## src/rtl/dmem_arb_pkg.sv

```systemverilog
// Shared types for the data-memory arbiter.
// Arbitration states, requester ids and width defaults.
package dmem_arb_pkg;

    localparam int AW_DEF = 10;
    localparam int DW_DEF = 32;

    typedef enum logic {
        FREE   = 1'b0,
        LOCKED = 1'b1
    } arb_state_e;

    typedef enum logic {
        CORE = 1'b0,
        HOST = 1'b1
    } req_id_e;

endpackage

```

## src/rtl/dmem_arb_rr_pick2.sv

```systemverilog
// Two-way round-robin picker.
// Favours the requester that was not served last.
module rr_pick2
    import dmem_arb_pkg::*;
(
    input  logic    req_c,
    input  logic    req_h,
    input  req_id_e last,
    output logic    pick_c,
    output logic    pick_h
);

    // Tie goes to whoever lost the previous grant.
    always_comb begin
        pick_c = 1'b0;
        pick_h = 1'b0;
        if (req_c && req_h) begin
            pick_c = (last == HOST);
            pick_h = (last == CORE);
        end else begin
            pick_c = req_c;
            pick_h = req_h;
        end
    end

endmodule

```

## src/rtl/dmem_arb.sv

```systemverilog
// Core/host arbiter for a single-port data memory.
// Round-robin when free; host may lock, bounded by LOCK_MAX.
module dmem_arb
    import dmem_arb_pkg::*;
#(
    parameter int AW       = AW_DEF,
    parameter int DW       = DW_DEF,
    parameter int LOCK_MAX = 64
) (
    input  logic          clk_x,
    input  logic          rst,
    input  logic          c_req,
    input  logic          c_we,
    input  logic [AW-1:0] c_addr,
    input  logic [DW-1:0] c_wdata,
    output logic          c_gnt,
    output logic          c_rvalid,
    output logic [DW-1:0] c_rdata,
    input  logic          h_req,
    input  logic          h_we,
    input  logic          h_lock,
    input  logic [AW-1:0] h_addr,
    input  logic [DW-1:0] h_wdata,
    output logic          h_gnt,
    output logic          h_rvalid,
    output logic [DW-1:0] h_rdata,
    output logic          m_en,
    output logic          m_we,
    output logic [AW-1:0] m_addr,
    output logic [DW-1:0] m_wdata,
    input  logic [DW-1:0] m_rdata,
    output logic          lock_abort
);

    localparam int CW = $clog2(LOCK_MAX + 1);

    arb_state_e    state_q, state_d;
    req_id_e       rr_last_q, rr_last_d;
    logic [CW-1:0] lock_cnt_q, lock_cnt_d;
    logic          rv_q, rv_d;
    req_id_e       rv_own_q, rv_own_d;
    logic          abort_q, abort_d;
    logic [DW-1:0] c_hold_q, c_hold_d;
    logic [DW-1:0] h_hold_q, h_hold_d;
    logic          pick_c, pick_h;
    logic          timeout;

    rr_pick2 u_pick (
        .req_c  (c_req),
        .req_h  (h_req),
        .last   (rr_last_q),
        .pick_c (pick_c),
        .pick_h (pick_h)
    );

    // Grants: round-robin when free, host only when locked; none in reset.
    always_comb begin
        c_gnt = 1'b0;
        h_gnt = 1'b0;
        if (rst) begin
            unique case (state_q)
                FREE: begin
                    c_gnt = pick_c;
                    h_gnt = pick_h;
                end
                LOCKED: h_gnt = h_req;
            endcase
        end
    end

    // Steer the winner onto the memory port; idle fields read as zero.
    always_comb begin
        m_en    = c_gnt | h_gnt;
        m_we    = 1'b0;
        m_addr  = '0;
        m_wdata = '0;
        if (h_gnt) begin
            m_we    = h_we;
            m_addr  = h_addr;
            m_wdata = h_wdata;
        end else if (c_gnt) begin
            m_we    = c_we;
            m_addr  = c_addr;
            m_wdata = c_wdata;
        end
    end

    // Lock counter: cleared on lock entry, counts stalled core cycles.
    always_comb begin
        lock_cnt_d = lock_cnt_q;
        if (state_q == FREE) begin
            if (h_gnt && h_lock) lock_cnt_d = '0;
        end else if (c_req && lock_cnt_q != CW'(LOCK_MAX)) begin
            lock_cnt_d = lock_cnt_q + 1'b1;
        end
        timeout = (state_q == LOCKED) && h_lock
                  && (lock_cnt_d == CW'(LOCK_MAX));
    end

    // Next state, round-robin pointer and abort pulse.
    always_comb begin
        state_d   = state_q;
        rr_last_d = rr_last_q;
        abort_d   = 1'b0;
        if (c_gnt) rr_last_d = CORE;
        if (h_gnt) rr_last_d = HOST;
        unique case (state_q)
            FREE: begin
                if (h_gnt && h_lock) state_d = LOCKED;
            end
            LOCKED: begin
                if (!h_lock) begin
                    state_d = FREE;
                end else if (timeout) begin
                    state_d   = FREE;
                    abort_d   = 1'b1;
                    rr_last_d = HOST;
                end
            end
        endcase
    end

    // Read response pipe and per-port held read data.
    always_comb begin
        rv_d     = m_en && !m_we;
        rv_own_d = h_gnt ? HOST : CORE;
        c_rvalid = rv_q && (rv_own_q == CORE);
        h_rvalid = rv_q && (rv_own_q == HOST);
        c_hold_d = c_rvalid ? m_rdata : c_hold_q;
        h_hold_d = h_rvalid ? m_rdata : h_hold_q;
        c_rdata  = c_hold_d;
        h_rdata  = h_hold_d;
        lock_abort = abort_q;
    end

    // State registers.
    always_ff @(posedge clk_x or negedge rst) begin
        if (!rst) begin
            state_q    <= FREE;
            rr_last_q  <= HOST;
            lock_cnt_q <= '0;
            rv_q       <= 1'b0;
            rv_own_q   <= CORE;
            abort_q    <= 1'b0;
            c_hold_q   <= '0;
            h_hold_q   <= '0;
        end else begin
            state_q    <= state_d;
            rr_last_q  <= rr_last_d;
            lock_cnt_q <= lock_cnt_d;
            rv_q       <= rv_d;
            rv_own_q   <= rv_own_d;
            abort_q    <= abort_d;
            c_hold_q   <= c_hold_d;
            h_hold_q   <= h_hold_d;
        end
    end

endmodule

```

## config.mk

```make
export PLATFORM = asap7
export DESIGN_NAME = dmem_arb
export DESIGN_NICKNAME = d
export VERILOG_FILES = /design/src/rtl/dmem_arb_pkg.sv /design/src/rtl/dmem_arb_rr_pick2.sv /design/src/rtl/dmem_arb.sv
export SDC_FILE = /design/constraint.sdc
export NUM_CORES = 1
export LEC_CHECK = 0
export BUFFER_PORTS_ARGS = -buffer_cell BUFx3_ASAP7_75t_R
export CORE_AREA = 1 1 11.5 12.7
export CORNER = TC
export DETAILED_ROUTE_END_ITERATION = 16
export DIE_AREA = 0 0 12.5 13.7
export PLACE_DENSITY = 0.8
export SYNTH_ARGS = -nofsm -noshare
export SYNTH_HDL_FRONTEND = slang
export SYNTH_SLANG_ARGS = --single-unit
export TNS_END_PERCENT = 5
```

## constraint.sdc

```tcl
# times in ps, capacitances in fF
create_clock -name clk_x -period 344 [get_ports clk_x]
set_input_delay 17.2 -clock clk_x [delete_from_list [all_inputs] [get_ports clk_x]]
set_output_delay 17.2 -clock clk_x [all_outputs]
set_load 1 [all_outputs]
```

==> impl_metrics.env, run 1 <==
export IMPL_status="finished clean"
export IMPL_cts_max_level=3
export IMPL_drc_errors=0
export IMPL_clock_skew_ps=3.72
export IMPL_maxSlewViolCount=0
export IMPL_hold_violations=0
export IMPL_yosysUniqueCellTypes=32
export IMPL_dieArea_um2=171
export IMPL_grt_pass1_wl_mm=2.64
export IMPL_hold_class="in -> reg"
export IMPL_initial_core_util_pct=45.9
export IMPL_wirelength_m2_um=503
export IMPL_clk_path_buf_depth=2
export IMPL_die_w_um=12.5
export IMPL_netlist_area_um2=55.5
export IMPL_fin_crit_ps=335
export IMPL_r2r_end="lock_abort"
export IMPL_clk_pin_slew_ps=23
export IMPL_dieHeight_um=13.7
export IMPL_end_kind="output port"
export IMPL_io_pins=236
export IMPL_crit_family="compound AO/OA/AOI/OAI gates"
export IMPL_yosys_most_used_dff="DFFASRHQNx1"
export IMPL_arrival_ps=317
export IMPL_p_leak_nw=70.1
export IMPL_wl_m4_um=310
export IMPL_drv_cap=0
export IMPL_clock_sinks=76
export IMPL_via_per_inst=6.58
export IMPL_fin_tns_setup_ps=0
export IMPL_drive_gt1_share_pct=57.3
export IMPL_yosysSeqAreaShare_pct=51.9
export IMPL_layout_nets=856
export IMPL_grt_overflow=0
export IMPL_antenna_cells=0
export IMPL_grt_usage_pct=12.2
export IMPL_cts_buffers=9
export IMPL_setup_viol_count_final=0
export IMPL_crit_path_top_delay_cell="DFFASRHQNx1"
export IMPL_place_area_um2=80.4
export IMPL_slew_headroom_pct=53.7
export IMPL_timing_fmax_ghz=2.99
export IMPL_dp_hpwl_mm=1.31
export IMPL_timing_critical_path_slowest_cell_delay_ps=81
export IMPL_design_area_um2=87.7
export IMPL_insertion_delay_ps=63
export IMPL_first_global_vias=5245
export IMPL_startpoint_type="flip-flop"
export IMPL_synth_seq_cells=76
export IMPL_worst_pin_slew_ps=148
export IMPL_wl_per_cell_um=2.07
export IMPL_core_um2=121
export IMPL_num_rows=43
export IMPL_fin_ws_ps=9.32
export IMPL_syn_inst=357
export IMPL_rsz0062_at_grt="false"
export IMPL_cp_data_required_time_ps=327
export IMPL_root_buffer="BUFx4"
export IMPL_vias=5419
export IMPL_r2r_start="state_q"
export IMPL_grt_max_degree=76
export IMPL_path_class="reg -> out"
export IMPL_crit_fanout=45
export IMPL_layout_worst_path_cycle_share_pct=97.3
export IMPL_tritoncts="built"
export IMPL_dr_pass1_iters=6
export IMPL_gp_congestion=0.682
export IMPL_ys_warn_count=1
export IMPL_startpoint="rr_last_q"
export IMPL_area_growth_synth_to_final_pct=57.9
export IMPL_detail_route_antenna_nets=0
export IMPL_wl_m3_um=801
export IMPL_dpl_worst_slack_ps=29.3
export IMPL_path_buf_inv=2
export IMPL_powerDensity_nw_per_um2=11100
export IMPL_synth_async_reset_ratio_pct=100
export IMPL_ir_worst_vdd_uv=6780
export IMPL_r2r_slack_ps=16
export IMPL_reg2reg_depth=7
export IMPL_postSynthAreaPerCell_um2=0.155
export IMPL_wirelength_mm=1.71
export IMPL_cp_depth=4
export IMPL_io_buffers=235
export IMPL_crit_chain="OA211x2 > BUFx4 > AO32x1 > BUFx3"
export IMPL_drt_iter0_markers=139
export IMPL_cp_endpoint="m_wdata[27]"
[how the worst min path moves through the flow]
stage,from,endpoint,cells after the start
5_1_grt,h_lock,lock_abort,4
6_report,c_req,lock_cnt_q[0],4
4_1_cts,c_req,lock_cnt_q[0],4
2_1_floorplan,rst,rr_last_q,0
3_3_place_gp,rst,lock_cnt_q[1],1
3_5_place_dp,rst,lock_cnt_q[1],1
[metrics by stage]
| stage | hold WS (ps) | util, % | instances | power [mW] |
|---|---|---|---|---|
| after global routing | 4.39 | 72.5 | 823 | 1.01 |
| final | 7.94 | 72.5 | 823 | 0.975 |
| after floorplan | -9.47 | - | 432 | 0.613 |
| after global placement | 13.6 | 66.4 | 731 | 0.793 |
| after detailed placement | 13.2 | 66.4 | 731 | 0.799 |
| after CTS | 5.49 | 72.3 | 822 | 0.974 |
[sequential cells by signal, summed over array words and instances, names as in the netlist]
| signal | count |
|---|---|
| rv_own_q | 1 |
| c_hold_q | 32 |
| lock_abort | 1 |
| state_q | 1 |
| rr_last_q | 1 |
| rv_q | 1 |
| lock_cnt_q | 7 |
| h_hold_q | 32 |
[cell usage in the layout, fill, tap and decap left out, drive strengths merged]
cell type	Yosys	final
BUF	32	334
DFFASRHQN	76	76
TIEHI	1	76
NAND2	75	75
OA21	66	66
AO32	43	43
INV	16	19
AO21	7	7
AND3	6	6
AND2	5	5
OR3	4	4
OR2	4	4
NOR2	3	3
AND5	3	3
AND4	3	3
OA211	2	2
OR5	2	2
NOR3	1	1
OAI21	1	1
OAI22	1	1
AOI211	1	1
AOI22	1	1
OA22	1	1
OA221	1	1
OR4	1	1
AOI21	1	1
[synthesized netlist by cell type, types with 3 or more instances]
| library cell | count | share of area, % |
|---|---|---|
| AND5x1 | 3 | 0.63 |
| AO32x1 | 42 | 8.8 |
| AO21x1 | 7 | 1.1 |
| OA21x2 | 66 | 12 |
| DFFASRHQNx1 | 76 | 52 |
| NAND2x1 | 75 | 12 |
| AND3x1 | 5 | 0.79 |
| OR2x2 | 4 | 0.63 |
| INVx1 | 16 | 1.3 |
| OR3x1 | 4 | 0.63 |
| AND2x2 | 5 | 0.79 |
| BUFx2 | 27 | 3.5 |
| NOR2x1 | 3 | 0.47 |
[metal layers]
| layer | part of all wire [%] | GRT usage [%] |
|---|---|---|
| M2 | 30 | 23.5 |
| M5 | 5.2 | 4.80 |
| M7 | 0 | 0 |
| M6 | 0 | 0 |
| M4 | 18 | 8.56 |
| M3 | 47 | 23.4 |
[final cells by class]
| class | instances | area [µm²] |
|---|---|---|
| sequential | 76 | 28.8 |
| inverter | 16 | 0.700 |
| clock buffer | 12 | 1.37 |
| multi-input combinational | 232 | 23.4 |
| timing repair buffer | 322 | 27.3 |
| clock inverter | 3 | 0.248 |
| tap | 86 | 2.51 |
| fill | 589 | 33.3 |
| tie | 76 | 3.32 |
[logic make-up after synthesis]
group	synth area share, %
buf+inv	5.86
other cells	0.0788
compound gates	24.7
flops	51.9
simple gates	17.5
[tightest hold or removal path, stage by stage]
cell and delay, ps:
BUFx2 13, BUFx3 21, AO21x1 23, OAI22x1 10
[report_power, final]
part | switching [mW] | total (mW) | leakage [nW] | internal (mW)
clock network | 0.0886 | 0.164 | 1.97 | 0.0758
logic | 0.175 | 0.429 | 54.3 | 0.254
registers | 0.0413 | 0.381 | 13.8 | 0.340
[timing repair]
item	4_1_cts	5_1_grt
resized for setup	1	3
setup buffers	0	1
hold buffers	76	0
endpoints found under the setup margin	5	40
hold endpoints to repair	145	0
No activity file was read; power rests on OpenSTA's default activity.
==> inputs of run 2 (changes only) <==
--- a/config.mk
+++ b/config.mk
@@ -10,6 +10,7 @@
 export CORNER = TC
 export DETAILED_ROUTE_END_ITERATION = 16
 export DIE_AREA = 0 0 12.5 13.7
+export MAX_ROUTING_LAYER = M5
 export PLACE_DENSITY = 0.8
 export SYNTH_ARGS = -nofsm -noshare
 export SYNTH_HDL_FRONTEND = slang
==> run 2 against run 1 <==
  * Sequential power about the same
  * Fmax increased by 0.34%
  * Non-clock buffer count unchanged
  * Clock skew increased by 0.91 ps
  * Routed wire length decreased by 0.88%
  * Hold slack got worse by 2.7 ps
  * Count of clock-buffer cells in the layout increased by 1
  * Final area increased by 0.23%
  * Combinational power about the same
  * Critical path depth increased by 2
  * Via count decreased by 1.8%
  * Highest routed layer unchanged
==> impl_metrics.env, run 2 (synthesized netlist as in run 1, its figures left out) <==
export IMPL_layout_commonest_cell="BUFx3"
export IMPL_grt_pass1_wl_mm=2.61
export IMPL_via_per_inst=6.47
export IMPL_timing_fmax_ghz=3.00
export IMPL_die_w_um=12.5
export IMPL_dp_hpwl_mm=1.32
export IMPL_core_um2=121
export IMPL_slew_headroom_pct=57.8
export IMPL_detail_route_antenna_nets=0
export IMPL_num_rows=43
export IMPL_clk_path_buf_depth=2
export IMPL_grt_usage_pct=15.8
export IMPL_reg_largest_list="c_hold_q x32, h_hold_q x32, lock_cnt_q x7"
export IMPL_wirelength_mm=1.69
export IMPL_startpoint_type="flip-flop"
export IMPL_design_area_um2=87.9
export IMPL_arrival_ps=316
export IMPL_end_kind="output port"
export IMPL_setup_viol_count_final=0
export IMPL_dr_pass1_iters=4
export IMPL_clock_sinks=76
export IMPL_fin_crit_ps=334
export IMPL_place_area_um2=80.4
export IMPL_first_global_vias=5238
export IMPL_rsz0062_at_grt="false"
export IMPL_fin_tns_setup_ps=0
export IMPL_grt_max_degree=46
export IMPL_grt_overflow=0
export IMPL_initial_core_util_pct=45.9
export IMPL_path_class="reg -> out"
export IMPL_layout_worst_path_cycle_share_pct=97.0
export IMPL_instances_no_fill=823
export IMPL_tritoncts="built"
export IMPL_powerDensity_nw_per_um2=11300
export IMPL_hold_violations=0
export IMPL_maxSlewViolCount=0
export IMPL_area_growth_synth_to_final_pct=58.3
export IMPL_drc_errors=0
export IMPL_clock_skew_ps=4.63
export IMPL_cts_max_level=3
export IMPL_layout_nets=856
export IMPL_hold_class="in -> async"
export IMPL_gp_congestion=0.775
export IMPL_dieHeight_um=13.7
export IMPL_vias=5324
export IMPL_layout_common_cells="BUFx3, DFFASRHQNx1, TIEHIx1, NAND2x1, BUFx2"
export IMPL_io_buffers=235
export IMPL_crit_fanout=45
export IMPL_drive_gt1_share_pct=57.3
export IMPL_io_pins=236
export IMPL_dieArea_um2=171
export IMPL_ir_worst_vdd_uv=6150
export IMPL_insertion_delay_ps=63
export IMPL_cts_buffers=9
export IMPL_p_leak_nw=70.4
export IMPL_clk_pin_slew_ps=24
export IMPL_worst_pin_slew_ps=135
export IMPL_dpl_cell_count=732
export IMPL_drv_cap=0
export IMPL_wl_per_cell_um=2.05
export IMPL_cp_data_required_time_ps=327
export IMPL_antenna_cells=0
export IMPL_status="finished clean"
export IMPL_root_buffer="BUFx4"
export IMPL_drt_iter0_markers=143
==> run 2: cell types whose count changed in the layout (fill, tap and decap cells not counted), sizes merged <==
cell / change
BUF: +1
INV: -1
==> run 2: worst max-delay path: stages, from the launching register on <==
cell	delay [ps]
DFFASRHQNx1	64
BUFx3	26
NAND2x1	9
OA211x2	33
BUFx5	40
AO32x1	50
BUFx3	23
==> run 2: cell type report <==
| cell class | instances | area [µm²] |
|---|---|---|
| fillers | 582 | 33.1 |
| flip-flops and latches | 76 | 28.8 |
| repair buffers | 322 | 27.3 |
| multi-input cells | 232 | 23.4 |
| tie cells | 76 | 3.32 |
| well taps | 86 | 2.51 |
| clock buffers | 13 | 1.68 |
| inverters | 16 | 0.700 |
| clock inverters | 2 | 0.175 |
==> run 2: per-layer routing <==
metal / share of wire (%) / global-route usage [%] / wire [µm]
M2: 33 / 25.8 / 552
M4: 16 / 7.25 / 262
M6: 0 / - / 0
M5: 5.7 / 4.89 / 97
M3: 46 / 22.3 / 777
M7: 0 / - / 0
==> run 2: metrics by stage <==
step | utilization, % | power, mW | hold slack (ps) | worst slack [ps]
6_report | 72.6 | 0.991 | 5.22 | 10.5
5_1_grt | 72.6 | 1.02 | 3.24 | 0.141
4_1_cts | 72.6 | 0.993 | 4.45 | 6.51
3_5_place_dp | 66.5 | 0.799 | 19.5 | 25.8
3_3_place_gp | 66.5 | 0.793 | 19.1 | 29.8
2_1_floorplan | - | 0.613 | -9.47 | 41.0
==> run 2: path summary, 6_finish.rpt <==
path / start / slack (ps) / depth (start not counted) / endpoint
worst max-delay path: state_q / 10 / 6 / m_wdata[29]
worst min-delay path: rst / 5 / 4 / lock_cnt_q[0]
worst max register to register: state_q / 23 / 7 / lock_abort
worst min register to register: c_hold_q[1] / 67 / 2 / c_hold_q[1]
max in group asynchronous: rst / 280 / 4 / c_hold_q[1]
min in group clk_x: c_req / 7 / 4 / lock_cnt_q[0]
==> run 2: repair_timing <==
| action | 4_1_cts | 5_1_grt |
|---|---|---|
| gates resized for setup | 1 | 2 |
| hold buffers | 75 | 0 |
| endpoints found under the hold margin | 98 | 0 |
| setup buffers | 1 | 0 |
| endpoints found under the setup margin | 43 | 13 |
==> run 2: power breakdown <==
| group | internal, mW | switching [mW] |
|---|---|---|
| clock | 0.0935 | 0.0877 |
| combinational | 0.254 | 0.175 |
| sequential | 0.340 | 0.0409 |
| total | 0.688 | 0.303 |
==> inputs of run 3 (changes only) <==
--- a/config.mk
+++ b/config.mk
@@ -15,4 +15,3 @@
 export SYNTH_ARGS = -nofsm -noshare
 export SYNTH_HDL_FRONTEND = slang
 export SYNTH_SLANG_ARGS = --single-unit
-export TNS_END_PERCENT = 5
==> constraint.sdc (replaced) <==
# times in ps, capacitances in fF
create_clock -name clk_x -period 344 [get_ports clk_x]
set_input_delay 34.4 -clock clk_x [delete_from_list [all_inputs] [get_ports clk_x]]
set_output_delay 34.4 -clock clk_x [all_outputs]
set_load 1 [all_outputs]
==> run 3 against run 2 <==
  * Via count shrank 2.1%
  * Core utilization shrank 2.2 points
  * Setup slack lost 2.2 ps
  * Hold slack gained 1.2 ps
  * Clock power shrank 4%
  * Largest cell class unchanged
  * Power shrank 1.2%
  * Die area is the same
  * Sequential share of layout area grew 1.0 points
  * Critical path depth grew 1
  * Final cell count shrank 4.4%
==> impl_metrics.env, run 3 (synthesized netlist as in run 1, its figures left out) <==
export IMPL_maxSlewViolCount=0
export IMPL_layout_commonest_cell="BUFx3"
export IMPL_tritoncts="built"
export IMPL_wl_per_cell_um=2.23
export IMPL_drt_iter0_markers=140
export IMPL_arrival_ps=301
export IMPL_antenna_cells=0
export IMPL_layout_worst_path_cycle_share_pct=97.6
export IMPL_crit_chain="BUFx3 > AND3x1 > BUFx6f > AND2x2 > AOI22x1 > INVx1 > BUFx3"
export IMPL_dieArea_um2=171
export IMPL_end_kind="output port"
export IMPL_detail_route_antenna_nets=0
export IMPL_dp_hpwl_mm=1.42
export IMPL_dieHeight_um=13.7
export IMPL_drv_cap=0
export IMPL_setup_viol_count_final=0
export IMPL_crit_fanout=44
export IMPL_wirelength_m2_um=521
export IMPL_grt_max_degree=67
export IMPL_path_class="reg -> out"
export IMPL_io_buffers=235
export IMPL_startpoint_type="flip-flop"
export IMPL_clk_pin_slew_ps=25
export IMPL_hold_violations=0
export IMPL_initial_core_util_pct=45.9
export IMPL_final_util_pct=70.4
export IMPL_root_buffer="BUFx4"
export IMPL_cts_buffers=9
export IMPL_dpl_worst_slack_ps=39.1
export IMPL_timing_critical_path_slowest_cell_delay_ps=66
export IMPL_powerDensity_nw_per_um2=11500
export IMPL_clock_sinks=76
export IMPL_die_w_um=12.5
export IMPL_gp_congestion=0.865
export IMPL_cp_data_required_time_ps=310
export IMPL_num_rows=43
export IMPL_insertion_delay_ps=63
export IMPL_wl_m3_um=819
export IMPL_grt_overflow=0
export IMPL_via_per_inst=6.62
export IMPL_core_um2=121
export IMPL_dr_pass1_iters=4
export IMPL_slew_headroom_pct=24.9
export IMPL_grt_pass1_wl_mm=2.66
export IMPL_finalPower_mw=0.978
export IMPL_layout_nets=819
export IMPL_drive_gt1_share_pct=55.1
export IMPL_wirelength_mm=1.75
export IMPL_cts_max_level=3
export IMPL_layout_common_cells="BUFx3, DFFASRHQNx1, TIEHIx1, NAND2x1, OA21x2"
export IMPL_crit_path_top_delay_cell="DFFASRHQNx1"
export IMPL_clock_skew_ps=3.91
export IMPL_fin_tns_setup_ps=0
export IMPL_ir_worst_vdd_uv=6620
export IMPL_area_growth_synth_to_final_pct=53.4
export IMPL_fin_ws_ps=8.30
export IMPL_timing_fmax_ghz=2.98
export IMPL_fin_crit_ps=336
export IMPL_p_leak_nw=67.9
export IMPL_clk_path_buf_depth=2
export IMPL_rsz0062_at_grt="false"
export IMPL_io_pins=236
export IMPL_path_common_cell="BUFx3"
export IMPL_hold_class="in -> reg"
export IMPL_worst_pin_slew_ps=240
export IMPL_status="finished clean"
export IMPL_first_global_vias=5166
export IMPL_grt_usage_pct=16.3
export IMPL_wl_m4_um=333
export IMPL_reg_largest_list="c_hold_q x32, h_hold_q x32, lock_cnt_q x7"
export IMPL_vias=5211
export IMPL_drc_errors=0
export IMPL_whs_ps=6.44
## run 3: changes by cell type in the layout (fill, tap and decap cells not counted)
| cell | before | now |
|---|---|---|
| BUFx2 | 75 | 38 |
| BUFx8 | 2 | 0 |
| BUFx3 | 243 | 244 |
| BUFx5 | 1 | 0 |
| BUFx6f | 3 | 4 |
| INVx3 | 1 | 2 |
| INVx6 | 0 | 1 |
| OR2x2 | 4 | 3 |
| OR2x4 | 0 | 1 |
## run 3: power by group
part / leakage, nW / switching (mW) / internal (mW)
combinational: 51.9 / 0.173 / 0.250
clock: 2.19 / 0.0938 / 0.0803
sequential: 13.8 / 0.0412 / 0.340
## run 3: metal layers
metal | vias up | share of wire (%) | GRT usage, %
M5 | 0 | 4.4 | 4.31
M7 | - | 0 | -
M3 | 500 | 47 | 23.6
M2 | 2747 | 30 | 25.1
M4 | 84 | 19 | 9.26
M6 | 0 | 0 | -
M1 | 1880 | - | -
## run 3: worst paths after layout
kind                                    from           end  slack, ps  cells after the start
max in group asynchronous                rst   h_hold_q[2]        194                      5
worst max-delay path                 state_q          m_we          8                      7
min in group asynchronous                rst  c_hold_q[22]         14                      4
worst max register to register       state_q     rr_last_q         28                      7
worst min register to register  c_hold_q[16]  c_hold_q[16]         66                      2
worst min-delay path                  h_lock    lock_abort          6                      3
## run 3: repair_timing
item / CTS / global route
gates resized for setup: 3 / 2
hold endpoints to repair: 78 / 0
setup buffers: 1 / 0
setup endpoints to repair: 44 / 43
hold buffers: 37 / 0
## run 3: cell type report
class	count	area, µm²
fill	600	35.8
sequential	76	28.8
timing repair buffer	285	24.6
multi-input combinational	232	23.4
tie	76	3.32
tap	86	2.51
clock buffer	12	1.40
inverter	16	0.700
clock inverter	4	0.365
## run 3: worst max-delay path, delay by kind of cell, from the launching register on
kind                   cells  cell delay (ps)
buffers and inverters      4               88
AOI/OAI and AO/OA          1               16
and+or+nand+nor            2               56
DFF                        1               66
## run 3: stage by stage
stage	std cells	instance area, µm²
floorplan	432	58.8
global placement	733	80.5
detailed placement	733	80.5
CTS	787	85.1
global route	787	85.2
finish	787	85.2
